$ cat config.mk
export PLATFORM = asap7
export DESIGN_NAME = v2i_channel_sequencer
export DESIGN_NICKNAME = d
export VERILOG_FILES = /design/src/rtl/v2i_seq_pkg.sv /design/src/rtl/v2i_ok_qual.sv /design/src/rtl/v2i_channel_sequencer.sv
export SDC_FILE = /design/constraint.sdc
export NUM_CORES = 1
export LEC_CHECK = 0
export BUFFER_PORTS_ARGS = -buffer_cell BUFx2_ASAP7_75t_R
export CORE_UTILIZATION = 51
export CORNER = WC
export DETAILED_ROUTE_END_ITERATION = 8
export GPL_ROUTABILITY_DRIVEN = 1
export PLACE_DENSITY = 0.75
export REMOVE_ABC_BUFFERS = 1
export SETUP_SLACK_MARGIN = 15.0
export SLEW_MARGIN = 20
export SYNTH_ARGS = -nofsm -noshare
export SYNTH_HDL_FRONTEND = slang
export SYNTH_HIERARCHICAL = 1
export SYNTH_MINIMUM_KEEP_SIZE = 0
export SYNTH_SLANG_ARGS = --single-unit
$ cat constraint.sdc
# times in ps, capacitances in fF
create_clock -name clk -period 482 [get_ports clk]
set_input_delay 48.2 -clock clk [delete_from_list [all_inputs] [get_ports clk]]
set_output_delay 48.2 -clock clk [all_outputs]
set_load 2 [all_outputs]
$ cat src/rtl/v2i_seq_pkg.sv
// v2i_seq_pkg: shared types, constants and helpers for the V2I channel sequencer.
//
// Edge latencies of the sequencer, counted from the clock edge S that first
// samples a pending channel while the FSM is in IDLE:
//   - v2i_en[i] rises on edge S and the timer is loaded with SETTLE_CYC.
//   - CHECK is entered on edge S+SETTLE_CYC.
//   - ch_ok[i] rises on edge S+SETTLE_CYC+1 when ok_q[i] is already qualified.
//   - The next pending channel is enabled on the edge after that.
//   - A timeout fault is raised TIMEOUT_CYC edges after CHECK entry.
// ok_q needs SYNC_STAGES+DEB_CYC edges to follow ok_ana, in both directions.
// With SETTLE_CYC >= SYNC_STAGES+DEB_CYC, a brick whose ok is stable is
// already qualified by the time its channel reaches CHECK.
package v2i_seq_pkg;

  typedef enum logic [1:0] {
    IDLE   = 2'd0,
    SETTLE = 2'd1,
    CHECK  = 2'd2
  } seq_state_t;

  localparam int DEB_CYC     = 4;
  localparam int SYNC_STAGES = 2;

  // Width needed to hold the larger of the two timer reload values
  function automatic int timer_width(input int settle_cyc, input int timeout_cyc);
    int max_cyc;
    max_cyc = (settle_cyc > timeout_cyc) ? settle_cyc : timeout_cyc;
    return $clog2(max_cyc + 1);
  endfunction

endpackage

$ cat src/rtl/v2i_ok_qual.sv
// v2i_ok_qual: synchroniser and debouncer for one brick's asynchronous ok flag.
// ok_s is the synchronised flag, ok_q the debounced flag, and ok_fall marks
// the cycle whose closing edge drops ok_q, so the loss of a running channel
// can be flagged on the same edge.
module v2i_ok_qual
  import v2i_seq_pkg::*;
(
  input  logic clk,
  input  logic rstn,
  input  logic ok_ana,
  output logic ok_s,
  output logic ok_q,
  output logic ok_fall
);

  localparam int CW = $clog2(DEB_CYC);

  logic [SYNC_STAGES-1:0] sync;
  logic [CW-1:0]          cnt;
  logic                   deb_last;

  assign ok_s     = sync[SYNC_STAGES-1];
  assign deb_last = (cnt == CW'(DEB_CYC - 1));
  assign ok_fall  = ok_q & ~ok_s & deb_last;

  // Shift the raw ok flag through the synchroniser chain
  always_ff @(posedge clk or negedge rstn) begin
    if (!rstn) begin
      sync <= '0;
    end else begin
      sync <= {sync[SYNC_STAGES-2:0], ok_ana};
    end
  end

  // Flip ok_q only after DEB_CYC consecutive samples that disagree with it
  always_ff @(posedge clk or negedge rstn) begin
    if (!rstn) begin
      cnt  <= '0;
      ok_q <= 1'b0;
    end else if (ok_s == ok_q) begin
      cnt <= '0;
    end else if (deb_last) begin
      cnt  <= '0;
      ok_q <= ok_s;
    end else begin
      cnt <= cnt + CW'(1);
    end
  end

endmodule

$ cat src/rtl/v2i_channel_sequencer.sv
// v2i_channel_sequencer: stages V2I brick turn-on one channel at a time,
// qualifies each brick's ok flag and keeps a sticky per-channel fault.
// Optional feature: define V2I_SEQ_TEST_EN to add the ten bypass port.
module v2i_channel_sequencer
  import v2i_seq_pkg::*;
#(
  parameter int NCH         = 4,
  parameter int SETTLE_CYC  = 64,
  parameter int TIMEOUT_CYC = 1024
) (
  input  logic           clk,
  input  logic           rstn,
  input  logic [NCH-1:0] en_req,
  input  logic [NCH-1:0] ok_ana,
  input  logic           fault_clr,
`ifdef V2I_SEQ_TEST_EN
  input  logic           ten,
`endif
  output logic [NCH-1:0] v2i_en,
  output logic [NCH-1:0] ch_ok,
  output logic [NCH-1:0] ch_fault,
  output logic           busy
);

  localparam int TW = timer_width(SETTLE_CYC, TIMEOUT_CYC);
  localparam int AW = (NCH > 1) ? $clog2(NCH) : 1;

  seq_state_t     state;
  logic [TW-1:0]  timer;
  logic [AW-1:0]  act;
  logic [NCH-1:0] ok_s;
  logic [NCH-1:0] ok_q;
  logic [NCH-1:0] ok_fall;
  logic [NCH-1:0] pending;
  logic [NCH-1:0] act_vec;
  logic [NCH-1:0] start_vec;
  logic [NCH-1:0] ok_vec;
  logic [NCH-1:0] tmo_vec;
  logic [NCH-1:0] loss_vec;
  logic           pend_any;
  logic [AW-1:0]  pend_idx;
  logic           timer_last;
  logic           act_drop;
  logic           ok_hit;
  logic           tmo_hit;

  for (genvar g = 0; g < NCH; g++) begin : g_qual
    v2i_ok_qual u_qual (
      .clk     (clk),
      .rstn    (rstn),
      .ok_ana  (ok_ana[g]),
      .ok_s    (ok_s[g]),
      .ok_q    (ok_q[g]),
      .ok_fall (ok_fall[g])
    );
  end

  assign pending = en_req & ~v2i_en & ~ch_fault;

  // Pick the lowest-numbered pending channel
  always_comb begin
    pend_any = 1'b0;
    pend_idx = '0;
    for (int i = NCH - 1; i >= 0; i--) begin
      if (pending[i]) begin
        pend_any = 1'b1;
        pend_idx = AW'(i);
      end
    end
  end

  // Decode this cycle's events for the active channel and the whole bank
  always_comb begin
    act_vec       = '0;
    act_vec[act]  = 1'b1;
    timer_last    = (timer <= TW'(1));
    act_drop      = !en_req[act];
    ok_hit        = (state == CHECK) && !act_drop && ok_q[act] && ok_s[act];
    tmo_hit       = (state == CHECK) && !act_drop && !ok_hit && timer_last;
    start_vec     = '0;
    if ((state == IDLE) && pend_any) begin
      start_vec[pend_idx] = 1'b1;
    end
    ok_vec   = ok_hit ? act_vec : '0;
    tmo_vec  = tmo_hit ? act_vec : '0;
    loss_vec = ch_ok & ok_fall;
  end

`ifdef V2I_SEQ_TEST_EN
  logic ten_d;

  // Remember the previous test-enable level to spot its falling edge
  always_ff @(posedge clk or negedge rstn) begin
    if (!rstn) begin
      ten_d <= 1'b0;
    end else begin
      ten_d <= ten;
    end
  end
`endif

  // Sequencing FSM with registered enables, ok flags, faults and busy
  always_ff @(posedge clk or negedge rstn) begin
    if (!rstn) begin
      state    <= IDLE;
      timer    <= '0;
      act      <= '0;
      v2i_en   <= '0;
      ch_ok    <= '0;
      ch_fault <= '0;
      busy     <= 1'b0;
    end else
`ifdef V2I_SEQ_TEST_EN
    if (ten) begin
      v2i_en <= en_req;
      ch_ok  <= ok_s;
      state  <= IDLE;
      timer  <= '0;
      busy   <= 1'b0;
    end else if (ten_d) begin
      v2i_en <= '0;
      ch_ok  <= '0;
      state  <= IDLE;
      timer  <= '0;
      busy   <= 1'b0;
    end else
`endif
    begin
      ch_fault <= (ch_fault & ~{NCH{fault_clr}}) | loss_vec | tmo_vec;
      v2i_en   <= (v2i_en & en_req & ~loss_vec & ~tmo_vec) | start_vec;
      ch_ok    <= (ch_ok & en_req & ~loss_vec) | ok_vec;
      case (state)
        IDLE: begin
          if (pend_any) begin
            act   <= pend_idx;
            timer <= TW'(SETTLE_CYC);
            state <= SETTLE;
            busy  <= 1'b1;
          end
        end
        SETTLE: begin
          if (act_drop) begin
            timer <= '0;
            state <= IDLE;
            busy  <= 1'b0;
          end else if (timer_last) begin
            timer <= TW'(TIMEOUT_CYC);
            state <= CHECK;
          end else begin
            timer <= timer - TW'(1);
          end
        end
        CHECK: begin
          if (act_drop || ok_hit || tmo_hit) begin
            timer <= '0;
            state <= IDLE;
            busy  <= 1'b0;
          end else begin
            timer <= timer - TW'(1);
          end
        end
        default: begin
          timer <= '0;
          state <= IDLE;
          busy  <= 1'b0;
        end
      endcase
    end
  end

endmodule

==> results of run 1 <==
-- power groups by stage --
stage	clock (mW)	sequential [mW]	combinational, mW
floorplan	0	0.149	0.179
global placement	0	0.149	0.213
detailed placement	0	0.149	0.215
CTS	0.0473	0.147	0.218
global route	0.0506	0.149	0.228
finish	0.0466	0.147	0.218
-- area by class of cell --
cell class,instances,area [sq um]
well taps,62,1.808
inverters,39,1.793
clock inverters,2,0.1604
repair buffers,50,3.660
multi-input cells,145,16.71
clock buffers,6,0.5686
flip-flops and latches,48,18.20
tie cells,48,2.100
fillers,361,26.42
-- layer usage --
metal | up-vias | GRT usage, %
M7 | - | 0
M6 | 0 | 0
M4 | 22 | 2.337
M1 | 950 | -
M5 | 0 | 1.406
M3 | 148 | 15.50
M2 | 1382 | 16.18
-- synthesized netlist by cell type, types with 3 or more instances --
cell type	n	area, sq um
BUFx2	3	0.2187
XOR2x1	8	1.400
INVx1	34	1.487
AND2x4	8	1.166
NOR2x1	13	1.137
OR5x1	4	0.4666
XNOR2x2	4	0.6415
AND3x1	13	1.137
AOI22x1	3	0.4374
INVx2	4	0.2333
AND3x2	4	0.4082
DFFASRHQNx1	48	18.20
AO21x1	9	0.7873
AO33x2	6	0.8748
NAND2x1	9	0.7873
OA22x2	4	0.5832
AND4x1	7	0.7144
AOI21x1	4	0.4666
AND2x2	15	1.312
AO32x1	4	0.4666
OAI21x1	3	0.3499
AO211x2	3	0.6998
TIEHIx1	5	0.2187
OA21x2	15	1.531
-- final timing paths --
| kind | to | start |
|---|---|---|
| max | ch_fault[2] | act[1] |
| min | ch_ok[2] | en_req[2] |
| max reg2reg | ch_fault[2] | act[1] |
| min reg2reg | g_qual[1].u_qual/sync[1] | g_qual[1].u_qual/sync[0] |
| max in group asynchronous | g_qual[3].u_qual/cnt[0] | rstn |
| min in group asynchronous | g_qual[3].u_qual/ok_q | rstn |
-- cells by family after synthesis --
| logic type | count (synthesis) | synth area share (%) |
|---|---|---|
| xor+xnor | 12 | 5.450 |
| compound gates | 56 | 18.80 |
| simple gates | 77 | 20.36 |
| other cells | 5 | 0.5839 |
| buf+inv | 45 | 6.228 |
| flops | 48 | 48.58 |
-- metrics by stage --
step	utilization, %	hold WS [ps]
6_report	63.01	8.357
5_1_grt	63.01	2.207
4_1_cts	62.80	2.971
3_5_place_dp	59.94	55.12
3_3_place_gp	59.94	55.04
2_1_floorplan	-	19.95
-- timing repair --
item / in CTS / in global routing
hold buffers: 18 / 2
endpoints found under the hold margin: 32 / 2
setup buffers: 0 / 0
-- flip-flops by register name, summed over array words and instances (netlist names) --
register            cells
act                     2
busy                    1
ch_fault                4
ch_ok                   4
g_qual.u_qual/cnt       8
g_qual.u_qual/ok_q      4
g_qual.u_qual/sync      8
state                   2
timer                  11
v2i_en                  4
-- worst max-delay path: stages, from the launching register on --
cell	delay [ps]
DFFASRHQNx1	135
BUFx2	57
AND3x1	28
AO21x1	39
OA21x2	49
OR5x1	84
NAND2x1	27
==> results.py, run 1 <==
metrics = {
    "place": {
        "gp_congestion": 0.6002,
        "placed_cells": 372,
        "post-place-ws_ps": 47.10,
        "hpwl_um": 479.3,
        "port_buffers": 23,
        "placed_cell_area_sq_um": 42.81,
    },
    "floorplanning": {
        "fp.dieW_um": 10.57,
        "io_pins": 24,
        "row_count": 31,
        "die_h_um": 10.57,
        "initial_utilization_pct": 52.45,
        "die_area_sq_um": 111.7,
        "core_area_sq_um": 71.41,
    },
    "min_path": {
        "holdCritPathClass": "input pin to flop",
        "whs_path_depth": 2,
    },
    "routing": {
        "drtPass1Iterations": 3,
        "via_count": 2502,
        "final_antenna_net_count": 0,
        "viasPerCell": 6.255,
        "wl_m3_um": 331,
        "m4_length_um": 62,
        "wl_m2_um": 230,
        "wl_per_cell_um": 1.598,
        "wirelength_um": 639,
        "highest_layer": "M5",
        "drtIter0Drc": 87,
        "route.detailed.drc": 0,
    },
    "critical_path": {
        "worstRegToRegCells": 6,
        "critPathKind": "flop to flop",
        "start_kind": "flop",
        "crit_path_end_kind": "flop",
        "ff2ff_setup_slack_ps": 36,
        "cp_max_fo": 6,
        "worstPathArrival_ps": 505,
        "cp.required_ps": 541,
    },
    "finish": {
        "area_growth_pct": 20.12,
        "fin_area_sq_um": 44.99,
        "drive_gt1_share_pct": 36.69,
        "mostFrequentLayoutCell": "BUFx2",
        "final_cell_mix": "54 x BUFx2, 48 x DFFASRHQNx1, 48 x TIEHIx1",
        "final_cells": 400,
        "diodes": 0,
        "nets": 348,
    },
    "global_route": {
        "grt_pass1_vias": 2293,
        "grt_pass1_wl_um": 1047,
        "grt_max_degree": 28,
        "grt_overflow": 0,
        "track_usage_pct": 7.295,
    },
    "sta": {
        "grt_setup_unrepaired": "false",
        "fmax_mhz": 2241,
        "tightest_slew_ps": 127.3,
        "hold_violations": 0,
        "fin_crit_sh_pct": 92.59,
        "drv_slew": 0,
        "fin_ws_ps": 35.74,
        "min_period_ps": 446.3,
        "skew_ps": 9.864,
        "finalSetupViolations": 0,
        "max-slew-margin-rel_pct": 60.23,
        "setup_tns_ps": 0,
    },
    "cts": {
        "numCtsBuffers": 5,
        "cts-root-buf": "BUFx2",
        "clk_path_buf_depth": 2,
        "htree_levels": 2,
        "clk_pin_slew_worst_paths_ps": 68,
        "cts_resized": 0,
        "cts_tree": "done",
        "cts_num_sinks": 48,
        "clkLatencyLatePin_ps": 86,
    },
    "logic_synthesis": {
        "synthCells": 243,
        "syn_avg_cell_area_sq_um": 0.1541,
        "ys_types": 33,
        "syn-cell-area_sq_um": 37.46,
        "async_reset_ff_share_pct": 100.0,
        "ys_ff_latch": 48,
        "yosysSeqAreaShare_pct": 48.58,
        "synth-warning-count": 36,
        "ys.flop_type": "DFFASRHQNx1",
    },
    "power_and_ir_drop": {
        "leakagePower_nw": 412.5,
        "p_int_mw": 0.2485,
        "p_clk_share_pct": 11.3,
        "power_mw": 0.4114,
        "seqPwrFrac_pct": 35.6,
        "power_frac_comb_pct": 53.0,
        "p_switching_mw": 0.1625,
        "vdd_drop_max_mv": 2.445,
        "p_per_area_nw_per_um2": 9144,
        "switching_share_pct": 39.51,
    },
    "status": {
        "status": "finished clean",
    },
    "run": {
        "max_cap_viol_count": 0,
    },
}
(Power assumes the default switching activity.)
==> run 2: changes to the inputs <==
Settings changed: CTS_BUF_LIST from default to BUFx8_ASAP7_75t_R.
==> results.py, run 2 (synthesis results as in run 1) <==
metrics = {
    "sta": {
        "fmax_mhz": 2267,
        "max-slew-margin-rel_pct": 52.01,
        "finalSetupViolations": 0,
        "drv_slew": 0,
        "hold_violations": 1,
        "tightest_slew_ps": 153.6,
        "whs_ps": -0.3332,
        "fin_crit_sh_pct": 91.53,
        "grt_setup_unrepaired": "false",
        "setup_tns_ps": 0,
        "min_period_ps": 441.2,
        "skew_ps": 4.179,
    },
    "critical_path": {
        "worstRegToRegCells": 6,
        "worstPathArrival_ps": 503,
        "cp_max_fo": 6,
        "start_kind": "flop",
        "crit_path_end_kind": "flop",
        "regToRegEndpoint": "v2i_en[0]",
        "r2r_start": "act[1]",
        "ff2ff_setup_slack_ps": 41,
        "cp.required_ps": 544,
        "critPathKind": "flop to flop",
    },
    "global_route": {
        "grt_max_degree": 28,
        "track_usage_pct": 7.100,
        "grt_pass1_wl_um": 1016,
        "grt_overflow": 0,
        "grt_pass1_vias": 2219,
    },
    "floorplanning": {
        "die_area_sq_um": 111.7,
        "fp.dieW_um": 10.57,
        "io_pins": 24,
        "row_count": 31,
        "core_area_sq_um": 71.41,
        "initial_utilization_pct": 52.45,
        "die_h_um": 10.57,
    },
    "routing": {
        "drtIter0Drc": 80,
        "wl_per_cell_um": 1.621,
        "via_count": 2410,
        "drtPass1Iterations": 3,
        "wirelength_um": 624,
        "route.detailed.drc": 0,
        "viasPerCell": 6.260,
        "final_antenna_net_count": 0,
    },
    "finish": {
        "regMostFlops": "timer",
        "area_growth_pct": 18.18,
        "final_cell_mix": "48 x DFFASRHQNx1, 48 x TIEHIx1, 34 x INVx1, 34 x BUFx2",
        "regArea_sq_um": 18.20,
        "final_cells": 385,
        "reg_top3": "timer x11, g_qual.u_qual/cnt x8, g_qual.u_qual/sync x8",
        "nets": 333,
        "largest_register_ff_count": 11,
        "nFillCells": 357,
        "diodes": 0,
        "drive_gt1_share_pct": 33.75,
        "multi_input_area_sq_um": 16.71,
    },
    "cts": {
        "htree_levels": 2,
        "cts_tree": "done",
        "clkLatencyLatePin_ps": 70,
        "cts_num_sinks": 48,
        "numCtsBuffers": 5,
        "clk_path_buf_depth": 2,
        "cts_resized": 0,
        "cts-root-buf": "BUFx8",
        "clk_pin_slew_worst_paths_ps": 27,
    },
    "power_and_ir_drop": {
        "switching_share_pct": 38.37,
        "p_int_mw": 0.2607,
        "p_switching_mw": 0.1625,
        "vdd_drop_max_mv": 3.096,
        "power_frac_comb_pct": 51.1,
        "seqPwrFrac_pct": 34.8,
        "p_per_area_nw_per_um2": 9570,
        "power_mw": 0.4236,
        "leakagePower_nw": 406.6,
        "p_clk_share_pct": 14.1,
    },
    "run": {
        "max_cap_viol_count": 0,
    },
    "place": {
        "gp_congestion": 0.6002,
        "hpwl_um": 479.3,
        "port_buffers": 23,
        "placed_cells": 372,
    },
    "status": {
        "status": "finished, violations left",
        "failed_checks": "negative hold slack",
    },
    "min_path": {
        "holdCritPathClass": "input pin to asynchronous set/reset pin",
    },
}
==> run 2: cell count changes in the layout (fill, tap and decap cells not counted), sizes merged <==
cell  change
INV       +1
BUF      -16
==> run 2: repair_timing <==
item / in CTS / in global routing
hold endpoints to repair: 4 / 1
setup buffers: 0 / 0
hold buffers: 4 / 1
endpoints found under the setup margin: 0 / 0
==> run 2: worst max-delay path by stage <==
| stage | from | endpoint |
|---|---|---|
| after detailed placement | act[1] | v2i_en[0] |
| after global routing | act[1] | ch_fault[2] |
| after CTS | act[1] | v2i_en[0] |
| final | act[1] | v2i_en[0] |
| after floorplan | act[0] | timer[6] |
| after global placement | act[1] | timer[6] |
==> run 2: layout make-up <==
class                           count  share of cell area [%]
Sequential cell                    48                   41.11
Multi-Input combinational cell    145                   37.75
Timing Repair Buffer               35                   5.797
Tie cell                           48                   4.743
Tap cell                           62                   4.084
Inverter                           39                   4.051
Clock buffer                        5                   1.976
Clock inverter                      3                  0.4941
==> run 2: power groups by stage <==
stage | sequential [mW] | combinational (mW) | clock, mW
CTS | 0.148 | 0.216 | 0.0609
finish | 0.147 | 0.217 | 0.0599
floorplan | 0.149 | 0.179 | 0
detailed placement | 0.149 | 0.215 | 0
global placement | 0.149 | 0.213 | 0
global route | 0.150 | 0.226 | 0.0640
==> run 2: critical path, cell delays in order (launching register included) <==
cell and delay (ps):
DFFASRHQNx1 123, BUFx2 58, AND3x1 28, AO21x1 39, OA21x2 49, OR5x1 82, AO32x1 53
==> run 2: layer usage <==
layer / track usage [%] / routed length [um] / vias up
M5: 1.976 / 16 / 0
M2: 15.62 / 225 / 1330
M4: 2.045 / 57 / 20
M3: 14.91 / 325 / 141
M1: - / - / 919
M7: 0 / 0 / -
M6: 0 / 0 / 0
==> run 2: stage by stage <==
step                      area (sq um)  utilization (%)  hold slack (ps)  worst slack (ps)
after floorplan                  38.80                -            19.95             37.52
after global placement           42.81            59.94            55.04             51.03
after detailed placement         42.81            59.94            55.12             47.10
after CTS                        44.19            61.88            2.093             44.57
after global routing             44.26            61.98           0.7137             33.93
final                            44.26            61.98          -0.3332             40.80
==> run 3: changes to the inputs <==
Settings changed: BUFFER_PORTS_ARGS -buffer_cell BUFx2_ASAP7_75t_R to default, DONT_BUFFER_PORTS from default to 1, PLACE_DENSITY 0.75 to 0.72.
==> results.py, run 3 (synthesis results as in run 1) <==
metrics = {
    "critical_path": {
        "regToRegEndpoint": "v2i_en[0]",
        "cp_max_fo": 7,
        "worstPathArrival_ps": 501,
        "crit_end": "v2i_en[0]",
        "worstRegToRegCells": 6,
        "r2r_start": "act[1]",
        "crit_path_end_kind": "flop",
        "critPathKind": "flop to flop",
        "cp-startpoint": "act[1]",
        "cp.required_ps": 544,
        "start_kind": "flop",
        "ff2ff_setup_slack_ps": 42,
    },
    "finish": {
        "drive_gt1_share_pct": 30.42,
        "nets": 319,
        "diodes": 0,
        "regMostFlops": "timer",
        "largest_register_ff_count": 11,
        "area_growth_pct": 15.84,
        "nFillCells": 371,
        "reg_top3": "timer x11, g_qual.u_qual/cnt x8, g_qual.u_qual/sync x8",
        "final_cell_mix": "48 x DFFASRHQNx1, 48 x TIEHIx1, 35 x INVx1",
        "final_cells": 371,
    },
    "power_and_ir_drop": {
        "p_int_mw": 0.2610,
        "p_switching_mw": 0.1602,
        "vdd_drop_max_mv": 2.482,
        "p_per_area_nw_per_um2": 9717,
        "seqPwrFrac_pct": 34.8,
        "leakagePower_nw": 383.8,
        "power_frac_comb_pct": 50.1,
        "p_clk_share_pct": 15.2,
        "switching_share_pct": 38.00,
    },
    "floorplanning": {
        "fp.dieW_um": 10.57,
        "die_h_um": 10.57,
        "die_area_sq_um": 111.7,
        "core_area_sq_um": 71.41,
        "initial_utilization_pct": 52.45,
        "io_pins": 24,
        "row_count": 31,
    },
    "global_route": {
        "track_usage_pct": 7.094,
        "grt_max_degree": 49,
        "grt_pass1_vias": 2165,
        "grt_overflow": 0,
        "grt_pass1_wl_um": 1017,
    },
    "cts": {
        "clkLatencyLatePin_ps": 70,
        "clk_pin_slew_worst_paths_ps": 26,
        "clk_path_buf_depth": 2,
        "numCtsBuffers": 5,
        "cts_tree": "done",
        "cts_num_sinks": 48,
        "htree_levels": 2,
        "cts-root-buf": "BUFx8",
    },
    "sta": {
        "setup_tns_ps": 0,
        "fin_crit_sh_pct": 91.22,
        "fin_ws_ps": 42.30,
        "tightest_slew_ps": 131.8,
        "fmax_mhz": 2274,
        "min_period_ps": 439.7,
        "finalSetupViolations": 0,
        "grt_setup_unrepaired": "false",
        "skew_ps": 4.313,
        "max-slew-margin-rel_pct": 58.81,
        "hold_violations": 0,
        "drv_slew": 0,
    },
    "routing": {
        "wl_m2_um": 226,
        "final_antenna_net_count": 0,
        "wl_per_cell_um": 1.682,
        "wirelength_um": 624,
        "m4_length_um": 38,
        "route.detailed.drc": 0,
        "via_count": 2373,
        "drtPass1Iterations": 4,
        "drtIter0Drc": 73,
        "wl_m3_um": 332,
        "viasPerCell": 6.396,
    },
    "place": {
        "port_buffers": 0,
        "post-place-ws_ps": 44.74,
        "placed_cells": 347,
        "hpwl_um": 458.2,
        "gp_congestion": 0.5594,
    },
    "min_path": {
        "holdCritPathClass": "input pin to flop",
    },
    "run": {
        "max_cap_viol_count": 0,
    },
    "status": {
        "status": "finished clean",
    },
}
run 3: cell types whose count changed in the layout (fill, tap and decap cells not counted), sizes merged:
cell,before,now
BUF,40,27
INV,42,41
run 3: worst max-delay path, stage by stage, from the launching register on:
cell and delay, ps:
DFFASRHQNx1 127, BUFx2 57, AND3x1 27, AO21x1 38, OA21x2 48, OR5x1 83
AO32x1 53
run 3: power by group through the flow:
stage	clock network (mW)	registers (mW)	logic [mW]
after floorplan	0	0.149	0.179
after global placement	0	0.148	0.205
after detailed placement	0	0.149	0.206
after CTS	0.0650	0.147	0.211
after global routing	0.0678	0.149	0.220
final	0.0639	0.147	0.211
run 3: layout make-up:
cell class	instances	area, sq um	share of cell area [%]
Inverter	39	1.793	4.133
Tie cell	48	2.100	4.839
Sequential cell	48	18.20	41.94
Multi-Input combinational cell	145	16.71	38.51
Timing Repair Buffer	21	1.604	3.696
Clock buffer	6	1.050	2.419
Clock inverter	2	0.1312	0.3024
Tap cell	62	1.808	4.167
run 3: through the flow:
stage          instance area (sq um)  total power, mW  util (%)  hold slack [ps]
2_1_floorplan                  38.80           0.3280         -            19.95
3_3_place_gp                   40.97           0.3529     57.37            21.55
3_5_place_dp                   40.97           0.3546     57.37            21.49
4_1_cts                        43.32           0.4223     60.66            1.961
5_1_grt                        43.39           0.4373     60.76            1.569
6_report                       43.39           0.4216     60.76            4.092
run 3: repair_timing:
action | CTS | global route
hold buffers | 15 | 1
endpoints found under the hold margin | 60 | 1
setup buffers | 0 | 0
run 3: routing by layer:
| metal | global-route usage (%) | up-vias | part of all wire [%] |
|---|---|---|---|
| M1 | - | 893 | - |
| M2 | 15.18 | 1371 | 36 |
| M3 | 14.97 | 87 | 53 |
| M4 | 2.191 | 22 | 6.1 |
| M5 | 2.204 | 0 | 4.2 |
| M6 | 0 | 0 | 0 |
| M7 | 0 | - | 0 |
run 3: worst min path at each step:
stage                     slack [ps]  depth (start not counted)       from                       end
final                              4                          2  ok_ana[3]  g_qual[3].u_qual/sync[0]
after global routing               2                          2  ok_ana[3]  g_qual[3].u_qual/sync[0]
after CTS                          2                          2  en_req[3]                 v2i_en[3]
after detailed placement          21                          0       rstn               ch_fault[0]
after global placement            22                          0       rstn               ch_fault[0]
after floorplan                   20                          0       rstn                    act[0]
